===== src/rtl/fifo_rd_pkg.sv =====
// Shared types for the FIFO stream reader: FSM state encoding and skid occupancy.
package fifo_rd_pkg;

    localparam int unsigned SKID_DEPTH = 2;

    typedef enum logic [1:0] {
        IDLE   = 2'd0,
        STREAM = 2'd1,
        FLUSH  = 2'd2,
        DONE   = 2'd3
    } rd_state_e;

    typedef logic [1:0] occ_t;

endpackage


===== src/rtl/fifo_rd_skid_buf.sv =====
// Two-entry in-order skid buffer; head entry is presented on head, clear drops everything.
module fifo_rd_skid_buf
    import fifo_rd_pkg::*;
#(
    parameter int unsigned DATA_W = 8
) (
    input  logic              clk,
    input  logic              rst_n,
    input  logic              push,
    input  logic              pop,
    input  logic              clear,
    input  logic [DATA_W-1:0] din,
    output occ_t              occ,
    output logic [DATA_W-1:0] head
);

    occ_t              occ_q;
    logic [DATA_W-1:0] head_q;
    logic [DATA_W-1:0] tail_q;

    // Storage update; a simultaneous push and pop keeps occupancy and preserves order.
    always_ff @(posedge clk or negedge rst_n) begin
        if (!rst_n) begin
            occ_q  <= '0;
            head_q <= '0;
            tail_q <= '0;
        end else if (clear) begin
            occ_q <= '0;
        end else begin
            case ({push, pop})
                2'b10: begin
                    if (occ_q == occ_t'(0)) begin
                        head_q <= din;
                    end else begin
                        tail_q <= din;
                    end
                    occ_q <= occ_q + occ_t'(1);
                end
                2'b01: begin
                    head_q <= tail_q;
                    occ_q  <= occ_q - occ_t'(1);
                end
                2'b11: begin
                    if (occ_q == occ_t'(SKID_DEPTH)) begin
                        head_q <= tail_q;
                        tail_q <= din;
                    end else begin
                        head_q <= din;
                    end
                end
                default: ;
            endcase
        end
    end

    assign occ  = occ_q;
    assign head = head_q;

endmodule


===== src/rtl/fifo_stream_reader.sv =====
// Drains a synchronous FIFO into a valid/ready stream, hiding the FIFO read latency
// behind a 2-entry skid buffer, with a flush that discards all pending data.
// Optional feature macro: FIFO_RD_STATS_EN adds the rd_count delivered-beat counter.
module fifo_stream_reader
    import fifo_rd_pkg::*;
#(
    parameter int unsigned DATA_W = 8
`ifdef FIFO_RD_STATS_EN
    , parameter int unsigned CNT_W = 16
`endif
) (
    input  logic              clk,
    input  logic              rst_n,
    input  logic [DATA_W-1:0] fifo_dout,
    input  logic              fifo_empty,
    output logic              fifo_rd_en,
    output logic [DATA_W-1:0] m_data,
    output logic              m_valid,
    input  logic              m_ready,
    input  logic              flush,
    output logic              flush_done,
    output logic              busy
`ifdef FIFO_RD_STATS_EN
    , output logic [CNT_W-1:0] rd_count
`endif
);

    rd_state_e state_q;
    rd_state_e state_d;
    logic      inflight_q;
    logic      flush_armed_q;
    occ_t      occ;
    logic      flush_req;
    logic      push;
    logic      pop;
    logic      clear;
    logic [2:0] pending;

    // A flush held high across DONE must go low once before it is honoured again.
    assign flush_req = flush && flush_armed_q;

    // Next state and decoded outputs. The read gate credits a same-cycle pop so that
    // a full pipeline (occ=1, inflight=1) keeps reading and sustains one beat per cycle.
    always_comb begin
        state_d    = state_q;
        fifo_rd_en = 1'b0;
        m_valid    = 1'b0;
        busy       = 1'b0;
        flush_done = 1'b0;
        push       = 1'b0;
        pop        = 1'b0;
        clear      = 1'b0;
        pending    = 3'(occ) + 3'(inflight_q);
        case (state_q)
            IDLE: begin
                if (flush_req) begin
                    state_d = FLUSH;
                    clear   = 1'b1;
                end else if (!fifo_empty) begin
                    state_d = STREAM;
                end
            end
            STREAM: begin
                busy       = 1'b1;
                m_valid    = (occ != occ_t'(0));
                pop        = m_valid && m_ready;
                push       = inflight_q;
                fifo_rd_en = !fifo_empty && (pending < 3'(SKID_DEPTH) + 3'(pop));
                if (flush_req) begin
                    state_d = FLUSH;
                    clear   = 1'b1;
                end else if (occ == occ_t'(0) && !inflight_q && fifo_empty) begin
                    state_d = IDLE;
                end
            end
            FLUSH: begin
                busy       = 1'b1;
                fifo_rd_en = !fifo_empty;
                if (fifo_empty && !inflight_q) begin
                    state_d = DONE;
                end
            end
            DONE: begin
                flush_done = 1'b1;
                state_d    = IDLE;
            end
            default: state_d = IDLE;
        endcase
    end

    // State, outstanding-read tracker and flush re-arm flag.
    always_ff @(posedge clk or negedge rst_n) begin
        if (!rst_n) begin
            state_q       <= IDLE;
            inflight_q    <= 1'b0;
            flush_armed_q <= 1'b1;
        end else begin
            state_q    <= state_d;
            inflight_q <= fifo_rd_en;
            if (clear) begin
                flush_armed_q <= 1'b0;
            end else if (!flush) begin
                flush_armed_q <= 1'b1;
            end
        end
    end

    fifo_rd_skid_buf #(
        .DATA_W (DATA_W)
    ) u_skid (
        .clk   (clk),
        .rst_n (rst_n),
        .push  (push),
        .pop   (pop),
        .clear (clear),
        .din   (fifo_dout),
        .occ   (occ),
        .head  (m_data)
    );

`ifdef FIFO_RD_STATS_EN
    // Delivered-beat counter; wraps, survives flush, cleared only by reset.
    always_ff @(posedge clk or negedge rst_n) begin
        if (!rst_n) begin
            rd_count <= '0;
        end else if (pop) begin
            rd_count <= rd_count + CNT_W'(1);
        end
    end
`endif

endmodule

===== config.mk =====
export PLATFORM = asap7
export DESIGN_NAME = fifo_stream_reader
export DESIGN_NICKNAME = d
export VERILOG_FILES = /design/src/rtl/fifo_rd_pkg.sv /design/src/rtl/fifo_rd_skid_buf.sv /design/src/rtl/fifo_stream_reader.sv
export SDC_FILE = /design/constraint.sdc
export NUM_CORES = 1
export LEC_CHECK = 0
export ABC_AREA = 0
export BUFFER_PORTS_ARGS = -buffer_cell BUFx3_ASAP7_75t_R
export CAP_MARGIN = 0
export CORE_ASPECT_RATIO = 0.9
export CORE_MARGIN = 1
export CORE_UTILIZATION = 51
export CORNER = BC
export CTS_BUF_LIST = BUFx4_ASAP7_75t_R BUFx8_ASAP7_75t_R BUFx16f_ASAP7_75t_R
export DETAILED_ROUTE_END_ITERATION = 6
export GPL_TIMING_DRIVEN = 0
export PLACE_DENSITY = 0.77
export SLEW_MARGIN = 20
export SYNTH_ARGS = -nofsm -noshare
export SYNTH_HDL_FRONTEND = slang
export SYNTH_SLANG_ARGS = --single-unit

===== constraint.sdc =====
# times in ps, capacitances in fF
create_clock -name clk -period 160 [get_ports clk]
set_input_delay 8 -clock clk [delete_from_list [all_inputs] [get_ports clk]]
set_output_delay 8 -clock clk [all_outputs]
set_load 2 [all_outputs]

==> metrics.txt, run 1 <==
run status=finished, violations left; failing checks=negative setup slack; cell area after synthesis=19.4 µm²; NumNets Final=between 200 and 250; total track usage=0.0769; Tmin final=187 ps; Final TNS setup=-402 ps; M3 wire length=roughly 180 µm; CP bufs+invs=3; startpoint types=flip-flop; worst setup margin=-26.5 ps; Clk pin slew, worst setup/hold paths=18 ps; most common cell after layout, fill and taps aside=BUFx3; DP Worst Slack=-26.4 ps; clock skew=2.09 ps; total length of routed wires=roughly 380 µm; R2R setup slack=-27 ps; multi-input logic area=9.20 µm²; Site Rows=21; global placer's final weighted congestion=0.460; hold path depth=4; CTS Sinks=22; pwr/cell area=48500 mW/mm²; H-tree depth=1; post-layout util=0.755; grt ovf=0; most frequent cells in the layout=BUFx3, BUFx2, INVx1; DRT Pass-1 Iters=3; Worst path slowest cell=DFFASRHQNx1; Mean Syn Cell Area=0.135 µm²; CTS tree=done; largest net degree at the start of global routing=23; Area Overhead vs Synth=41.8%; drt wl/cell=~1.4 µm; worst endpoint required time=187 ps; most frequent CP cell=BUFx6f; vias in the first global route=~1.5k; FILL cells=200; CTS buffer count=3; register area share after synthesis=0.430; Initial Utilization=0.533; Largest stage delay, worst path=~44 ps; Arrival @ worst endpoint=about 210 ps; clk buf depth=2; maximum vdd ir drop=about 0.015 V; post-route ant nets=0; Final Hold Fails=0; die area=66.8 µm²; RR Startpoint=u_skid.occ[0]; Max Clock Freq=~5400 MHz; Max Cap Viol=0; Hold Startpoint=fifo_dout[4]; Max Slew Vio Count=0; Worst R2R End=u_skid.tail_q[6]; leakage=about 0.017 µW; M4 WL=39 µm; Crit. End Element=flip-flop; die span in x=8.50 µm; Final setup viols=20; Residual DRC=0; Port Buf Inserts=24; register area=about 8.3 µm²; Yosys cell types=28; Yosys Warn Count=1; Crit path depth=8; delay-heaviest family, CP=simple AND/OR/NAND/NOR gates; HP Class=in2reg; Worst-Skew Late Latency=40 ps; FF-to-FF path depth=8; cells after synthesis=144; worst-path maximum fanout=6; Worst Path Class, Setup=reg2reg; synthesized flop and latch total=22; DRT iter0 DRCs=37; io pins=25; clock root buffer=BUFx4; DR vias=1561; M2 wire length=between 100 and 150 µm; worst path cell trace=BUFx6f, AND2x4, AO21x1, OR3x1, BUFx6f, BUFx6f, NAND2x1, OA21x2; final period utilization=1.17; Die Y=~7.9 µm; share of cells above drive strength 1=0.509; core area=around 36 µm²; Least-Margin Pin Slew=74.0 ps; DPL Wire Length=roughly 270 µm; ant diodes=0; hold worst-path end=u_skid.tail_q[4]; DR vias/cell=around 5.7; first-pass GRT wire length=around 640 µm; Worst slew margin=0.769; RSZ-0062 raised after global routing=true
[area by class of cell]
class	count	area share
multi-input combinational	90	0.334
tap	42	0.0445
timing repair buffer	63	0.194
clock buffer	3	0.0111
inverter	25	0.0408
buffer	7	0.0366
tie	22	0.0350
sequential	22	0.303
[worst max path at each step]
stage / from / to
finish: u_skid.occ[0] / u_skid.tail_q[6]
global route: u_skid.occ[0] / u_skid.tail_q[6]
CTS: u_skid.occ[0] / u_skid.tail_q[5]
detailed placement: u_skid.occ[0] / u_skid.tail_q[0]
global placement: u_skid.occ[0] / u_skid.tail_q[0]
floorplan: u_skid.occ[0] / u_skid.tail_q[0]
[flip-flops by register name, indices dropped and copies added, names as in the netlist]
| register | flops |
|---|---|
| u_skid.occ | 2 |
| flush_armed_q | 1 |
| u_skid.tail_q | 8 |
| u_skid.head | 8 |
| inflight_q | 1 |
| state_q | 2 |
[routing by layer]
metal / part of all wire / global-route usage
M3: 0.47 / 0.153
M5: 0.044 / 0.0298
M2: 0.38 / 0.174
M6: 0 / 0
M4: 0.10 / 0.0226
M7: 0 / 0
[where the power goes]
| part | internal [µW] | switching (µW) | total (µW) |
|---|---|---|---|
| combinational | 449 | 343 | 792 |
| sequential | 355 | 82.1 | 437 |
| clock | 45.4 | 59.8 | 105 |
| total | 849 | 484 | 1330 |
[metrics by stage]
| step | cells | hold WS [ps] | cell area, µm² | total power, µW |
|---|---|---|---|---|
| CTS | 270 | 5.78 | 27.0 | 1310 |
| global placement | 231 | 12.5 | 23.7 | 1120 |
| detailed placement | 231 | 12.8 | 23.7 | 1130 |
| global route | 274 | 4.80 | 27.5 | 1380 |
| finish | 274 | 4.89 | 27.5 | 1330 |
| floorplan | 165 | -17.8 | 20.4 | 984 |
[synth_stat cells]
| cell | number | area, µm² |
|---|---|---|
| AND2x2 | 5 | 0.437 |
| AND2x4 | 1 | 0.146 |
| AND3x1 | 6 | 0.525 |
| AND4x1 | 1 | 0.102 |
| AND5x1 | 2 | 0.233 |
| AO21x1 | 13 | 1.14 |
| AO21x2 | 1 | 0.102 |
| AO221x1 | 2 | 0.292 |
| AO32x1 | 1 | 0.117 |
| BUFx12f | 1 | 0.262 |
| BUFx2 | 1 | 0.0729 |
| BUFx3 | 1 | 0.0875 |
| BUFx6f | 4 | 0.583 |
| DFFASRHQNx1 | 22 | 8.34 |
| INVx1 | 24 | 1.05 |
| INVx2 | 1 | 0.0583 |
| NAND2x1 | 19 | 1.66 |
| NOR2x1 | 3 | 0.262 |
| OA211x2 | 8 | 0.933 |
| OA21x2 | 18 | 1.84 |
| OA22x2 | 1 | 0.146 |
| OAI21x1 | 1 | 0.117 |
| OR2x2 | 1 | 0.0875 |
| OR3x1 | 2 | 0.175 |
| OR4x2 | 1 | 0.117 |
| TIEHIx1 | 1 | 0.0437 |
| XNOR2x2 | 2 | 0.321 |
| XOR2x2 | 1 | 0.160 |
[what timing repair did]
| item | in CTS | in global routing |
|---|---|---|
| setup endpoints to repair | 20 | 20 |
| hold buffers | 23 | 0 |
| resized for setup | 2 | 1 |
| setup buffers | 12 | 4 |
| pin swaps | 10 | 8 |
| cloned | 1 | 0 |
| hold endpoints to repair | 38 | 0 |
[worst reg2reg max path, delay by kind of cell (launching register included)]
kind	cells	stage delay (ps)
DFF	1	44
and+or+nand+nor	3	49
buffers and inverters	3	48
AOI/OAI and AO/OA	2	33
[cell families after synthesis]
logic type      Yosys count  synth area share
simple gates             41             0.193
other cells               1           0.00225
compound gates           45             0.241
xor+xnor                  3            0.0248
flops                    22             0.430
buf+inv                  32             0.109
No activity file was read; power rests on OpenSTA's default activity.
==> run 2, diff against run 1 <==
--- a/config.mk
+++ b/config.mk
@@ -5,18 +5,20 @@
 export SDC_FILE = /design/constraint.sdc
 export NUM_CORES = 1
 export LEC_CHECK = 0
-export ABC_AREA = 0
+export ABC_AREA = 1
 export BUFFER_PORTS_ARGS = -buffer_cell BUFx3_ASAP7_75t_R
 export CAP_MARGIN = 0
 export CORE_ASPECT_RATIO = 0.9
 export CORE_MARGIN = 1
-export CORE_UTILIZATION = 51
+export CORE_UTILIZATION = 53
 export CORNER = BC
 export CTS_BUF_LIST = BUFx4_ASAP7_75t_R BUFx8_ASAP7_75t_R BUFx16f_ASAP7_75t_R
 export DETAILED_ROUTE_END_ITERATION = 6
 export GPL_TIMING_DRIVEN = 0
-export PLACE_DENSITY = 0.77
+export PLACE_DENSITY = 0.78
+export REMOVE_ABC_BUFFERS = 1
 export SLEW_MARGIN = 20
 export SYNTH_ARGS = -nofsm -noshare
 export SYNTH_HDL_FRONTEND = slang
 export SYNTH_SLANG_ARGS = --single-unit
+export TNS_END_PERCENT = 100
==> run 2 against run 1 <==
Effect of this change:
- the run still ends with negative setup slack unresolved
- sequential share of layout area decreased by 8.4 points
- critical path depth unchanged
- cell count increased by 32%
- first-iteration DRC count decreased by 62%
- clock-buffer cell count increased by 1
- highest routed layer unchanged
==> metrics.txt, run 2 <==
run status=finished, violations left (unchanged); failing checks=negative setup slack (unchanged); most numerous cell in the Yosys netlist=AOI21x1 (was INVx1); CTS tree=done (unchanged); Final setup viols=22 (was 20); internal power=1020 µW (was 849 µW); global placer's final weighted congestion=0.487 (was 0.460); total track usage=0.0979 (was 0.0769); cell area after synthesis=25.7 µm² (was 19.4 µm²); startpoint types=flip-flop (unchanged); core area=47.2 µm² (was 36.4 µm²); Mean Syn Cell Area=0.130 µm² (was 0.135 µm²); pwr/cell area=49200 mW/mm² (was 48500 mW/mm²); share of power burned in registers=0.226 (was 0.327); DRT iter0 DRCs=14 (was 37); Yosys Warn Count=1 (unchanged); Arrival @ worst endpoint=213 ps (was 214 ps); Max Cap Viol=0 (unchanged); total length of routed wires=628 µm (was 384 µm); io pins=25 (unchanged); die span in x=9.33 µm (was 8.50 µm); Max Slew Vio Count=0 (unchanged); DP Worst Slack=-114 ps (was -26.4 ps); vias in the first global route=2076 (was 1504); Synth area leaders=DFFASRHQNx1, AOI21x1, NOR2x1, OAI21x1, NOR3x1 (was DFFASRHQNx1, OA21x2, NAND2x1, AO21x1, INVx1); Residual DRC=0 (unchanged); register area=8.34 µm² (unchanged); Final Hold Fails=0 (unchanged); first-pass GRT wire length=1.01 mm (was 644 µm); Max Clock Freq=5360 MHz (about the same); H-tree depth=1 (unchanged); Switch Pwr=852 µW (was 484 µW); Crit. End Element=flip-flop (unchanged); clock skew=2.29 ps (was 2.09 ps); RSZ-0062 raised after global routing=true (unchanged); share of cells above drive strength 1=0.467 (was 0.509); die area=80.3 µm² (was 66.8 µm²); Clock Power Share=0.075 (was 0.079); Worst-Skew Late Latency=40 ps (about the same); Worst Path Class, Setup=reg2reg (unchanged); DR vias/cell=6.09 (was 5.70); Comb power frac=0.700 (was 0.594); maximum vdd ir drop=0.0116 V (was 0.0147 V); Least-Margin Pin Slew=79.5 ps (was 74.0 ps); CTS Sinks=22 (unchanged); clock root buffer=BUFx4 (unchanged); CTS buffer count=3 (unchanged); largest net degree at the start of global routing=23 (unchanged); DR vias=2212 (was 1561); drt wl/cell=1.73 µm (was 1.40 µm); Die Y=8.60 µm (was 7.85 µm); FILL cells=199 (was 200); ant diodes=0 (unchanged); leakage=0.0231 µW (was 0.0173 µW); HP Class=in2reg (unchanged); Site Rows=24 (was 21); grt ovf=0 (unchanged); Async SR Flop Fraction=1.00 (unchanged); most common cell after layout, fill and taps aside=BUFx3 (unchanged); most frequent cells in the layout=BUFx3, AOI21x1, NOR2x1, BUFx2, INVx1 (was BUFx3, BUFx2, INVx1); post-synth top area cell=DFFASRHQNx1 (unchanged); worst-path maximum fanout=4 (was 6); worst setup margin=-26.7 ps (was -26.5 ps); top-area cell type share of the netlist area=0.325 (was 0.430); Port Buf Inserts=24 (unchanged); register area share after synthesis=0.325 (was 0.430); DPL Wire Length=304 µm (was 269 µm); synthesized flop and latch total=22 (unchanged); dominant synthesized flop cell=DFFASRHQNx1 (unchanged); multi-input logic area=16.1 µm² (was 9.20 µm²); Yosys cell types=26 (was 28); clk buf depth=2 (unchanged); Clk pin slew, worst setup/hold paths=19 ps (was 18 ps); post-route ant nets=0 (unchanged); cells after synthesis=198 (was 144); switching share of power=0.455 (was 0.363); Area Overhead vs Synth=48.2% (was 41.8%); DRT Pass-1 Iters=3 (unchanged); Tot Pwr=1870 µW (was 1330 µW); final period utilization=1.17 (about the same); Initial Utilization=0.543 (was 0.533); Tmin final=187 ps (about the same); top cells by count, synth=AOI21x1, NOR2x1, INVx1, DFFASRHQNx1, OAI21x1 (was INVx1, DFFASRHQNx1, NAND2x1, OA21x2, AO21x1); Worst slew margin=0.752 (was 0.769); worst endpoint required time=186 ps (was 187 ps); NumNets Final=329 (was 247)
-- run 2: cell types whose count changed after synthesis, sizes merged, moves of 4 or more --
cell   delta
AND2      +4
AND3      -4
AO21      -8
AOI21    +34
BUF       +4
INV       +4
NAND2     -4
NOR2     +32
NOR3     +10
OA21     -17
OA211     -7
OAI21    +14
-- run 2: layer usage --
| metal | global-route usage | vias to the layer above | routed length (µm) |
|---|---|---|---|
| M6 | 0 | 0 | 0 |
| M1 | - | 838 | - |
| M2 | 0.222 | 1187 | 213 |
| M3 | 0.207 | 166 | 323 |
| M5 | 0.0157 | 0 | 13 |
| M4 | 0.0261 | 21 | 77 |
| M7 | 0 | - | 0 |
-- run 2: area by class of cell --
type	instances	area share
Clock buffer	4	0.0127
Tap cell	48	0.0368
Inverter	29	0.0372
Timing Repair Buffer	101	0.245
Multi-Input combinational cell	137	0.424
Tie cell	22	0.0253
Sequential cell	22	0.219
-- run 2: logic make-up (layout without fill, tap and decap cells) --
group	Yosys count	count (layout)	synth area share
AOI/OAI and AO/OA	57	57	0.252
buffers and inverters	40	134	0.0943
and+or+nand+nor	76	78	0.315
other	1	22	0.00170
xor gates and xnor gates	2	2	0.0125
DFF	22	22	0.325
-- run 2: worst max-delay path, cell delays in order (launching register included) --
cell	delay [ps]
DFFASRHQNx1	54
INVx3	12
NOR2x2	17
NAND2x2	12
AOI21x1	23
BUFx6f	18
NAND2x2	8
BUFx6f	15
OAI21x1	9
-- run 2: worst paths after layout --
kind                                   from          endpoint  slack [ps]  cells past startpoint
max                              state_q[1]  u_skid.tail_q[0]         -27                      8
min                            fifo_dout[0]    u_skid.head[0]           1                      5
max reg2reg                      state_q[1]  u_skid.tail_q[0]         -27                      8
min reg2reg                u_skid.tail_q[4]  u_skid.tail_q[4]          45                      1
max in group asynchronous             rst_n     flush_armed_q         109                      4
min in group asynchronous             rst_n        state_q[0]           9                      4
-- run 2: metrics by stage --
step	instance area [µm²]	cells	hold slack [ps]	TNS [ps]	util
after floorplan	25.5	208	-17.8	-1382	-
after global placement	29.0	280	13.5	-1866	0.614
after detailed placement	29.0	280	13.4	-1883	0.614
after CTS	37.4	360	0.729	-298	0.791
after global routing	38.0	363	1.85	-570	0.805
final	38.0	363	1.30	-478	0.805
-- run 2: power by group through the flow --
| stage | Clock (µW) | Sequential [µW] | Combinational [µW] |
|---|---|---|---|
| 5_1_grt | 144 | 428 | 1350 |
| 3_3_place_gp | 0 | 499 | 791 |
| 2_1_floorplan | 0 | 485 | 648 |
| 6_report | 140 | 422 | 1310 |
| 3_5_place_dp | 0 | 501 | 795 |
| 4_1_cts | 140 | 420 | 1240 |
-- run 2: repair_timing --
action                                  in CTS  in global routing
pin swaps                                   25                 15
cloned                                       3                  0
hold endpoints to repair                    41                  0
hold buffers                                25                  0
resized for setup                           28                  7
endpoints found under the setup margin      23                 23
setup buffers                               48                  3
==> run 3, diff against run 2 <==
--- a/config.mk
+++ b/config.mk
@@ -6,11 +6,11 @@
 export NUM_CORES = 1
 export LEC_CHECK = 0
 export ABC_AREA = 1
-export BUFFER_PORTS_ARGS = -buffer_cell BUFx3_ASAP7_75t_R
+export BUFFER_PORTS_ARGS = -buffer_cell BUFx2_ASAP7_75t_R
 export CAP_MARGIN = 0
 export CORE_ASPECT_RATIO = 0.9
 export CORE_MARGIN = 1
-export CORE_UTILIZATION = 53
+export CORE_UTILIZATION = 55
 export CORNER = BC
 export CTS_BUF_LIST = BUFx4_ASAP7_75t_R BUFx8_ASAP7_75t_R BUFx16f_ASAP7_75t_R
 export DETAILED_ROUTE_END_ITERATION = 6
==> constraint.sdc (replaced) <==
# times in ps, capacitances in fF
create_clock -name clk -period 234 [get_ports clk]
set_input_delay 11.7 -clock clk [delete_from_list [all_inputs] [get_ports clk]]
set_output_delay 11.7 -clock clk [all_outputs]
set_load 2 [all_outputs]
==> run 3 against run 2 <==
Effect of this change:
- largest cell class unchanged
- combinational power shrank 55%
- wire length shrank 27%
- clock power shrank 31%
- sequential cell count is the same
- clock-buffer cell count is the same
- the run now ends clean
- worst hold slack lost 0.71 ps
- die area shrank 2.8%
==> metrics.txt, run 3 (synthesis results as in run 2) <==
run status=finished, final reports clean (was finished, violations left); Clk pin slew, worst setup/hold paths=18 ps (was 19 ps); Crit. End Element=flip-flop (unchanged); Final Hold Fails=0 (unchanged); register area=8.34 µm² (unchanged); Tot Pwr=992 µW (was 1870 µW); Tmin final=225 ps (was 187 ps); Max Clock Freq=4440 MHz (was 5360 MHz); Max Cap Viol=0 (unchanged); maximum vdd ir drop=0.00813 V (was 0.0116 V); Residual DRC=0 (unchanged); clk buf depth=2 (unchanged); HP Class=in2reg (unchanged); DRT iter0 DRCs=46 (was 14); startpoint types=flip-flop (unchanged); first-pass GRT wire length=794 µm (was 1.01 mm); Initial Utilization=0.580 (was 0.543); CTS tree=done (unchanged); die span in x=9.20 µm (was 9.33 µm); delay-heaviest family, CP=simple AND/OR/NAND/NOR gates (was flip-flops); worst endpoint required time=261 ps (was 186 ps); CTS buffer count=3 (unchanged); most common cell after layout, fill and taps aside=BUFx2 (was BUFx3); Worst path slowest cell=DFFASRHQNx1 (unchanged); Area Overhead vs Synth=22.3% (was 48.2%); DR vias/cell=5.86 (was 6.09); CP bufs+invs=2 (was 3); DRT Pass-1 Iters=3 (unchanged); Port Buf Inserts=24 (unchanged); Die Y=8.48 µm (was 8.60 µm); Worst slew margin=0.656 (was 0.752); drt wl/cell=1.47 µm (was 1.73 µm); most frequent cells in the layout=BUFx2, AOI21x1, NOR2x1 (was BUFx3, AOI21x1, NOR2x1, BUFx2, INVx1); DR vias=1824 (was 2212); total length of routed wires=457 µm (was 628 µm); FILL cells=250 (was 199); Largest stage delay, worst path=68 ps (was 54 ps); largest net degree at the start of global routing=22 (was 23); pwr/cell area=31600 mW/mm² (was 49200 mW/mm²); ant diodes=0 (unchanged); io pins=25 (unchanged); vias in the first global route=1796 (was 2076); Final setup viols=0 (was 22); Arrival @ worst endpoint=253 ps (was 213 ps); clock skew=1.50 ps (was 2.29 ps); worst path cell trace=INVx3, NOR2x2, NAND3x2, INVx2, OAI21x1, NOR2x1, AOI21x1 (was INVx3, NOR2x2, NAND2x2, AOI21x1, BUFx6f, NAND2x2, BUFx6f, OAI21x1); Site Rows=23 (was 24); Worst-Skew Late Latency=40 ps (about the same); DPL Wire Length=298 µm (was 304 µm); global placer's final weighted congestion=0.489 (was 0.487); RSZ-0062 raised after global routing=false (was true); leakage=0.0148 µW (was 0.0231 µW); post-route ant nets=0 (unchanged); share of cells above drive strength 1=0.313 (was 0.467); Max Slew Vio Count=0 (unchanged); CTS Sinks=22 (unchanged); Worst Path Class, Setup=reg2reg (unchanged); NumNets Final=279 (was 329); final period utilization=0.963 (was 1.17); die area=78.0 µm² (was 80.3 µm²); total track usage=0.0803 (was 0.0979); multi-input logic area=15.1 µm² (was 16.1 µm²); grt ovf=0 (unchanged); H-tree depth=1 (unchanged); clock root buffer=BUFx4 (unchanged); Final TNS setup=0 ps (was -478 ps); core area=44.3 µm² (was 47.2 µm²); worst-path maximum fanout=12 (was 4); Least-Margin Pin Slew=110 ps (was 79.5 ps)
run 3: cell count changes in the layout (fill, tap and decap cells not counted), sizes merged:
cell / before / now
BUF: 105 / 56
NAND2: 16 / 15
run 3: metrics by stage:
stage                     instances  setup WS [ps]  hold WS [ps]  instance area [µm²]   util
after floorplan                 208          -15.5         -14.1                 25.5      -
after global placement          278          -40.2          18.6                 28.6  0.646
after detailed placement        278          -41.0          19.1                 28.6  0.646
after CTS                       311           2.68         0.160                 31.3  0.708
after global routing            311          0.732          1.24                 31.4  0.709
final                           311           8.73         0.590                 31.4  0.709
run 3: timing repair:
action / in CTS / in global routing
setup buffers: 3 / 0
endpoints found under the hold margin: 40 / 0
setup endpoints to repair: 16 / 13
gates resized for setup: 1 / 1
pin swaps: 1 / 0
gates cloned: 1 / 0
hold buffers: 25 / 0
run 3: layout make-up:
class | instances | share of cell area
multi-input combinational | 136 | 0.480
sequential | 22 | 0.266
timing repair buffer | 52 | 0.122
inverter | 29 | 0.0428
tap | 46 | 0.0428
tie | 22 | 0.0307
clock buffer | 4 | 0.0153
run 3: path summary, 6_finish.rpt:
kind / startpoint / endpoint / slack [ps] / cells past startpoint
min in group asynchronous: rst_n / flush_armed_q / 7 / 5
worst max register to register: state_q[1] / u_skid.head[0] / 9 / 7
worst min-delay path: fifo_empty / inflight_q / 0.6 / 4
worst min register to register: u_skid.tail_q[4] / u_skid.tail_q[4] / 45 / 1
max in group asynchronous: rst_n / u_skid.head[6] / 192 / 5
worst max-delay path: state_q[1] / u_skid.head[0] / 9 / 7
run 3: layer usage:
layer	vias up	wire length (µm)	global-route usage	part of all wire
M7	-	0	0	0
M6	0	0	0	0
M5	0	15	0.0258	0.033
M4	19	49	0.0190	0.11
M3	99	218	0.166	0.48
M2	968	174	0.180	0.38
M1	738	-	-	-
run 3: worst reg2reg max path, delay by kind of cell (launching register included):
kind	cells	stage delay, ps
flops	1	68
compound gates	2	45
buf+inv	2	27
simple gates	3	74
run 3: power breakdown:
group | switching (µW) | internal, µW
combinational | 371 | 219
sequential | 66.7 | 238
clock | 47.0 | 50.1
total | 484 | 507
